**src/rtl/add_pkg.sv**
```systemverilog
// Shared types and constants for the FP16 adder front end.
package add_pkg;

  localparam int EXP_W   = 5;
  localparam int FRAC_W  = 10;
  localparam int MANT_W  = FRAC_W + 1;
  localparam int EXP_MAX = 31;

  typedef struct packed {
    logic              sign;
    logic [EXP_W-1:0]  exp;
    logic [FRAC_W-1:0] frac;
  } fp16_t;

  typedef struct packed {
    logic              sign;
    logic              if_sub;
    logic [EXP_W-1:0]  e_l;
    logic [MANT_W-1:0] m_l;
    logic [MANT_W-1:0] m_s;
    logic [EXP_W-1:0]  diff;
  } align_t;

  // Zero exponent covers both true zero and flushed subnormals.
  function automatic logic [MANT_W-1:0] unpack_mant(input fp16_t x);
    return (x.exp == '0) ? '0 : {1'b1, x.frac};
  endfunction

endpackage

```
**src/rtl/add_align_shifter.sv**
```systemverilog
// Logarithmic right shifter; any shift of W or more yields zero.
module add_align_shifter #(
  parameter int W    = add_pkg::MANT_W,
  parameter int SH_W = add_pkg::EXP_W
) (
  input  logic [W-1:0]    data_i,
  input  logic [SH_W-1:0] shamt_i,
  output logic [W-1:0]    data_o
);

  always_comb begin
    data_o = data_i;
    for (int k = 0; k < SH_W; k++) begin
      if (shamt_i[k]) data_o = data_o >> (1 << k);
    end
  end

endmodule

```
**src/rtl/add_aligner.sv**
```systemverilog
// Two-stage FP16 add front end: S1 orders operands by magnitude, S2 aligns and
// adds/subtracts the mantissas. Valid/ready on both sides.
module add_aligner
  import add_pkg::fp16_t, add_pkg::align_t, add_pkg::MANT_W, add_pkg::EXP_MAX, add_pkg::unpack_mant;
#(
  parameter int EXP_W  = add_pkg::EXP_W,
  parameter int FRAC_W = add_pkg::FRAC_W
) (
  input  logic              clk,
  input  logic              rst,
  input  logic [15:0]       a,
  input  logic [15:0]       b,
  input  logic              in_valid,
  output logic              in_ready,
  output logic              sign,
  output logic [EXP_W-1:0]  exponent,
  output logic [FRAC_W:0]   mantissa_add,
  output logic              if_sub,
  output logic              out_valid,
  input  logic              out_ready
);

  fp16_t             op_a, op_b;
  logic [MANT_W-1:0] m_a, m_b;
  logic              a_is_l;
  align_t            s1_d, s1_q;
  logic              s1_valid_q, s2_valid_q;
  logic              s1_adv, s2_adv;

  assign op_a   = a;
  assign op_b   = b;
  assign m_a    = unpack_mant(op_a);
  assign m_b    = unpack_mant(op_b);
  // Ties go to a; flushed subnormals compare as zero.
  assign a_is_l = {op_a.exp, m_a[FRAC_W-1:0]} >= {op_b.exp, m_b[FRAC_W-1:0]};

  assign s2_adv   = !s2_valid_q || out_ready;
  assign s1_adv   = !s1_valid_q || s2_adv;
  assign in_ready = s1_adv;

  always_comb begin
    // NOTE: every always_comb output gets a default first so no path infers a latch.
    s1_d        = '0;
    s1_d.if_sub = op_a.sign ^ op_b.sign;
    if (a_is_l) begin
      s1_d.sign = op_a.sign;
      s1_d.e_l  = op_a.exp;
      s1_d.m_l  = m_a;
      s1_d.m_s  = m_b;
      s1_d.diff = op_a.exp - op_b.exp;
    end else begin
      s1_d.sign = op_b.sign;
      s1_d.e_l  = op_b.exp;
      s1_d.m_l  = m_b;
      s1_d.m_s  = m_a;
      s1_d.diff = op_b.exp - op_a.exp;
    end
  end

  // NOTE: state registers use non-blocking assignments so every flop samples pre-edge values.
  always_ff @(posedge clk or posedge rst) begin
    if (rst) begin
      s1_valid_q <= 1'b0;
      // NOTE: datapath flops are reset too so outputs read as zero right after reset.
      s1_q       <= '0;
    end else if (s1_adv) begin
      s1_valid_q <= in_valid;
      if (in_valid) s1_q <= s1_d;
    end
  end

  logic [MANT_W-1:0] m_s_al;
  logic [MANT_W:0]   sum;
  logic [MANT_W-1:0] dif_m;
  logic [EXP_W-1:0]  e_inc;
  logic              sign_d, sign_q, if_sub_q;
  logic [EXP_W-1:0]  exponent_d, exponent_q;
  logic [FRAC_W:0]   mant_d, mant_q;

  add_align_shifter #(.W(MANT_W), .SH_W(EXP_W)) u_shifter (
    .data_i  (s1_q.m_s),
    .shamt_i (s1_q.diff),
    .data_o  (m_s_al)
  );

  always_comb begin
    sum        = {1'b0, s1_q.m_l} + {1'b0, m_s_al};
    dif_m      = s1_q.m_l - m_s_al;
    e_inc      = s1_q.e_l + EXP_W'(1);
    sign_d     = s1_q.sign;
    exponent_d = s1_q.e_l;
    mant_d     = sum[FRAC_W:0];
    if (!s1_q.if_sub) begin
      if (sum[MANT_W]) begin
        exponent_d = e_inc;
        // Carry into the maximum exponent becomes infinity downstream.
        mant_d     = (e_inc == EXP_W'(EXP_MAX)) ? {1'b1, {FRAC_W{1'b0}}} : sum[MANT_W:1];
      end
    end else if (dif_m == '0) begin
      sign_d     = 1'b0;
      exponent_d = '0;
      mant_d     = '0;
    end else begin
      mant_d     = dif_m;
    end
  end

  always_ff @(posedge clk or posedge rst) begin
    if (rst) begin
      s2_valid_q <= 1'b0;
      sign_q     <= 1'b0;
      exponent_q <= '0;
      mant_q     <= '0;
      if_sub_q   <= 1'b0;
    end else if (s2_adv) begin
      s2_valid_q <= s1_valid_q;
      if (s1_valid_q) begin
        sign_q     <= sign_d;
        exponent_q <= exponent_d;
        mant_q     <= mant_d;
        if_sub_q   <= s1_q.if_sub;
      end
    end
  end

  assign out_valid    = s2_valid_q;
  assign sign         = sign_q;
  assign exponent     = exponent_q;
  assign mantissa_add = mant_q;
  assign if_sub       = if_sub_q;

endmodule

```
**config.mk**
```make
export PLATFORM = asap7
export DESIGN_NAME = add_aligner
export DESIGN_NICKNAME = d
export VERILOG_FILES = /design/src/rtl/add_pkg.sv /design/src/rtl/add_align_shifter.sv /design/src/rtl/add_aligner.sv
export SDC_FILE = /design/constraint.sdc
export NUM_CORES = 1
export LEC_CHECK = 0
export BUFFER_PORTS_ARGS = -buffer_cell BUFx2_ASAP7_75t_R
export CAP_MARGIN = 0
export CORE_MARGIN = 1.2
export CORE_UTILIZATION = 52
export CORNER = WC
export CTS_BUF_LIST = BUFx8_ASAP7_75t_R BUFx16f_ASAP7_75t_R
export DETAILED_ROUTE_END_ITERATION = 8
export PLACE_DENSITY = 0.73
export SLEW_MARGIN = 25
export SYNTH_ARGS = -nofsm -noshare
export SYNTH_HDL_FRONTEND = slang
export SYNTH_HIERARCHICAL = 1
export SYNTH_MINIMUM_KEEP_SIZE = 0
export SYNTH_SLANG_ARGS = --single-unit
```
**constraint.sdc**
```tcl
# times in ps, capacitances in fF
create_clock -name clk -period 1575 [get_ports clk]
set_input_delay 157.5 -clock clk [delete_from_list [all_inputs] [get_ports clk]]
set_output_delay 157.5 -clock clk [all_outputs]
set_load 2 [all_outputs]
```
==> results.yml, run 1 <==
status:
  outcome: "complete, no violations"
drt:
  detail-route-antenna-nets: 0
  vias_per_cell: 7.32
  drtPass1Iterations: 4
  drcViolationCount: 0
  routed_wl_um: 1650
  routed-via-count: 6247
  drt_iter0_markers: 134
  wire_per_inst_um: 1.93
timing:
  min_period_over_period: 0.662
  setup_viol_count_final: 0
  worst_slew_pin_slew_ps: 229
  fmax_mhz: 960
  layout_min_cycle_time_ps: 1042
  fin_skew_ps: 4.65
  tns_ps: 0
  hold_violations: 0
  rsz0062_at_grt: "false"
  whs_ps: 82.4
  finalMaxSlewViolations: 0
  timing.slew.headroom: 0.284
  fin_ws_ps: 533
clock_tree:
  cts_tree: "built"
  clk_path_buf_depth: 2
  cts-root-buf: "BUFx8"
  cts_sinks: 54
  cts-resized-gates: 0
  cts_setup_buffers: 0
  holdBufCountCts: 0
  htreeDepth: 2
  insertion_delay_ps: 72
  clk_pin_slew_worst_paths_ps: 30
  cts_made_buffers: 5
worst_setup_path:
  r2r_cells: 16
  start_kind: "register"
  reg2reg_from: "s1_q[1]"
  cp-end-kind: "register"
  critPathLaunch: "s1_q[1]"
  cp_data_required_time_ps: 1612
  cp.arrival_ps: 1079
  crit_fanout: 14
  crit_type: "reg -> reg"
floorplanning:
  ios: 56
  rows: 46
  dieArea_um2: 228
  die_h_um: 15.1
  core_area_um2: 157
  die_w_um: 15.1
  start_util: 0.534
synthesis:
  ys_async_sr_fraction: 1.00
  synth_compound_area_frac: 0.304
  syn_inst: 687
  synth_area_leaders: "DFFASRHQNx1, NAND2x1, AO21x1"
  ys_warn_count: 33
  synthSimpleGateAreaFrac: 0.241
  synth.avg_cell_area_um2: 0.122
  synth_xor_area_frac: 0.0766
  synth-seq-cells: 54
  synth_comb_area_leader: "compound AO/OA/AOI/OAI gates"
  synth-seq-area-share: 0.244
  yosys_most_used_dff: "DFFASRHQNx1"
  synth_top_area_share: 0.244
  yosysTopAreaCell: "DFFASRHQNx1"
  synth_cell_types: 42
  synthAdderAreaFrac: 0.0299
  syn_area_um2: 83.7
grt:
  grt-busiest-layer: "M2"
  grt_first_pass_wirelength_um: 2700
  grt_max_degree: 59
  grt_util_all_layers: 0.0882
  grt_use_m4: 0.0139
  grt-ovfl-total: 0
  grt_pass1_vias: 5768
  grt_use_m3: 0.192
  use_m2: 0.202
layout:
  nNetsFinal: 798
  final_area_um2: 90.4
  antennaDiodeCount: 0
  regArea_um2: 20.5
  mostFrequentLayoutCells: "INVx1, BUFx2, NAND2x1"
  final_util: 0.576
  final_common_cell: "INVx1"
  stdcell_count: 853
  drive_gt1_frac: 0.342
  fillCellCount: 880
  areaGrowthSynthToFinish_pct: 7.97
  multi_input_area_um2: 54.5
pwr:
  total_power_mw: 0.181
  p_per_area_mw_per_mm2: 2000
  p_leak_nw: 848
  ir_drop_mv: 0.682
hold_path:
  min-delay-start: "s1_q[10]"
  hp-class: "reg -> reg"
  min_path_cells: 1
place:
  portBuffers: 55
  dp_hpwl_um: 1320
  pre_cts_ws_ps: 544
  place_area_um2: 88.6
  dp_cells: 843
  place.gp.congestion: 0.569
run:
  max-cap-violations: 0
power breakdown:
group / internal, mW / switching, mW
logic: 0.0545 / 0.0566
registers: 0.0408 / 0.00607
clock network: 0.0108 / 0.0110
per-layer routing:
| metal | part of all wire | routed length [um] |
|---|---|---|
| M2 | 0.38 | 630 |
| M3 | 0.53 | 878 |
| M4 | 0.068 | 113 |
| M5 | 0.017 | 28 |
| M6 | 0 | 0 |
| M7 | 0 | 0 |
worst paths after layout:
path	to	slack, ps
worst max-delay path	exponent[4]	533
worst min-delay path	s1_q[10]	82
worst max register to register	exponent[4]	533
worst min register to register	s1_q[10]	82
max in group asynchronous	s1_q[11]	1249
min in group asynchronous	out_valid	115
Yosys cell counts, types with 16 or more instances:
cell type    count
NOR2x1          27
AND3x1          24
XNOR2x2         24
AOI21x1         28
NAND2x1         56
XOR2x2          16
DFFASRHQNx1     54
OA21x2          36
INVx1           94
BUFx2           34
OR3x1           41
MAJx2           16
AND2x2          38
OA211x2         28
AO21x1          47
worst max-delay path: stages, from the launching register on:
cell,delay [ps]
DFFASRHQNx1,88
INVx1,81
INVx1,118
OA211x2,103
AOI21x1,22
AO222x2,61
INVx1,35
FAx1,55
MAJx2,52
AOI211x1,43
OA211x2,64
OR3x1,45
OA211x2,57
AND5x1,62
AND2x2,47
OR3x1,48
AOI22x1,23
cells by family after synthesis:
kind of cell,after synthesis
flops,54
buf+inv,143
other cells,1
simple gates,221
xor+xnor,40
fa+ha+maj,18
compound gates,210
sequential cells by signal, summed over array words and instances, names as in the netlist:
name          flops
exponent          5
if_sub            1
mantissa_add     11
out_valid         1
s1_q             34
s1_valid_q        1
sign              1
cell type report:
type,count,share of cell area
multi-input cells,489,0.603
flip-flops and latches,54,0.226
repair buffers,62,0.0529
clock inverters,2,0.00435
well taps,92,0.0297
clock buffers,6,0.0116
tie cells,54,0.0261
inverters,94,0.0458
No activity file was read; power rests on OpenSTA's default activity.
==> run 2, diff against run 1 <==
- PLACE_DENSITY: 0.73 -> 0.76
- clock period: 1575 -> 850 ps (I/O delays scaled with it)
==> run 2 against run 1 <==
Against the previous run:
- sequential power up 85%
- first-iteration DRC count increased by 13%
- clock skew is 0.65 ps lower
- critical path depth up 1
- wire length decreased by 0.67%
- power up 87%
- critical endpoint unchanged
- highest routed layer unchanged
==> results.yml, run 2 (same netlist as run 1, synthesis figures left out) <==
status:
  outcome: "complete, no violations"
timing:
  min_period_over_period: 0.976
  hold_violations: 0
  fmax_mhz: 1210
  layout_min_cycle_time_ps: 830
  fin_skew_ps: 4.00
  timing.slew.headroom: 0.408
  worst_slew_pin_slew_ps: 189
  setup_viol_count_final: 0
  tns_ps: 0
  finalMaxSlewViolations: 0
  fin_ws_ps: 20.2
drt:
  routed_wl_um: 1640
  wire_per_inst_um: 1.87
  vias_per_cell: 7.28
  drtPass1Iterations: 4
  detail-route-antenna-nets: 0
  drcViolationCount: 0
  drt_iter0_markers: 151
  routed-via-count: 6381
worst_setup_path:
  r2r_cells: 17
  cp-end-kind: "register"
  ff2ff_setup_slack_ps: 20
  reg2reg_to: "exponent[4]"
  crit_type: "reg -> reg"
  critPathLaunch: "s1_q[0]"
  reg2reg_from: "s1_q[0]"
  crit_fanout: 6
  cp_data_required_time_ps: 888
  cp.arrival_ps: 868
  start_kind: "register"
clock_tree:
  clk_pin_slew_worst_paths_ps: 29
  clk_path_buf_depth: 2
  cts_sinks: 54
  cts_made_buffers: 5
  cts_tree: "built"
  insertion_delay_ps: 71
  htreeDepth: 2
  cts-root-buf: "BUFx8"
layout:
  final_util: 0.591
  antennaDiodeCount: 0
  largest_reg_flops: 34
  drive_gt1_frac: 0.366
  final_common_cell: "INVx1"
  mostFrequentLayoutCells: "INVx1, BUFx2, NAND2x1"
  nNetsFinal: 823
  areaGrowthSynthToFinish_pct: 10.7
  largest-register: "s1_q"
grt:
  grt_pass1_vias: 5663
  grt_max_degree: 36
  grt_util_all_layers: 0.0867
  grt-ovfl-total: 0
  grt_first_pass_wirelength_um: 2660
floorplanning:
  rows: 46
  dieArea_um2: 228
  core_area_um2: 157
  die_w_um: 15.1
  die_h_um: 15.1
  ios: 56
  start_util: 0.534
pwr:
  p_leak_nw: 897
  ir_drop_mv: 1.17
  p_switching_mw: 0.138
  swShare: 0.408
  clockPowerShare: 0.107
  comb_power_share: 0.635
  total_power_mw: 0.338
  pwr-share-seq: 0.258
  p_per_area_mw_per_mm2: 3640
  intPower_mw: 0.199
hold_path:
  min-delay-start: "out_ready"
  hp-class: "in -> reg"
  hold_path_end: "out_valid"
  min_path_cells: 2
place:
  portBuffers: 55
  place.gp.congestion: 0.598
  pre_cts_ws_ps: 4.24
  dp_hpwl_um: 1330
run:
  max-cap-violations: 0
## run 2: layout make-up
| type | count | area [um2] |
|---|---|---|
| Inverter | 94 | 4.16 |
| Tie cell | 54 | 2.36 |
| Clock inverter | 2 | 0.175 |
| Fill cell | 824 | 64.2 |
| Multi-Input combinational cell | 489 | 54.8 |
| Tap cell | 92 | 2.68 |
| Clock buffer | 5 | 0.875 |
| Timing Repair Buffer | 87 | 7.19 |
| Sequential cell | 54 | 20.5 |
## run 2: how the worst max path moves through the flow
stage,end,slack [ps],cells past startpoint
2_1_floorplan,exponent[4],7,17
3_3_place_gp,exponent[4],15,17
3_5_place_dp,exponent[4],4,17
4_1_cts,exponent[4],3,17
5_1_grt,exponent[4],-2,17
6_report,exponent[4],20,17
## run 2: through the flow
stage,hold WS [ps],instances,area (um2)
after floorplan,77.5,740,86.1
after global placement,82.6,858,89.9
after detailed placement,83.2,860,90.2
after CTS,26.5,867,91.2
after global routing,25.7,877,92.7
final,27.6,877,92.7
## run 2: routing by layer
layer | wire (um) | up-vias | track usage
M1 | - | 2506 | -
M2 | 624 | 3493 | 0.199
M3 | 856 | 349 | 0.183
M4 | 124 | 33 | 0.0173
M5 | 33 | 0 | 0.0186
M6 | 0 | 0 | 0
M7 | 0 | - | 0
## run 2: power groups by stage
stage                     sequential (mW)  clock [mW]  combinational, mW
after detailed placement           0.0884           0              0.211
after global placement             0.0880           0              0.207
after floorplan                    0.0854           0              0.184
after CTS                          0.0871      0.0367              0.211
final                              0.0870      0.0362              0.214
after global routing               0.0881      0.0386              0.224
## run 2: what timing repair did
item / CTS / global route
endpoints found under the setup margin: 0 / 6
setup buffers: 0 / 6
resized for setup: 0 / 7
hold buffers: 0 / 0
hold endpoints to repair: 0 / 0
## run 2: critical path, stage by stage, from the launching register on
cell	delay (ps)
DFFASRHQNx1	101
INVx2	37
BUFx12f	35
NAND2x2	13
OA211x2	60
AOI21x1	21
AO222x2	42
NAND2x1	20
FAx1	48
MAJx2	51
AOI211x1	40
OA211x2	63
OR3x1	45
OA211x2	59
AND5x2	56
AND2x4	34
OR3x1	46
AOI22x1	22
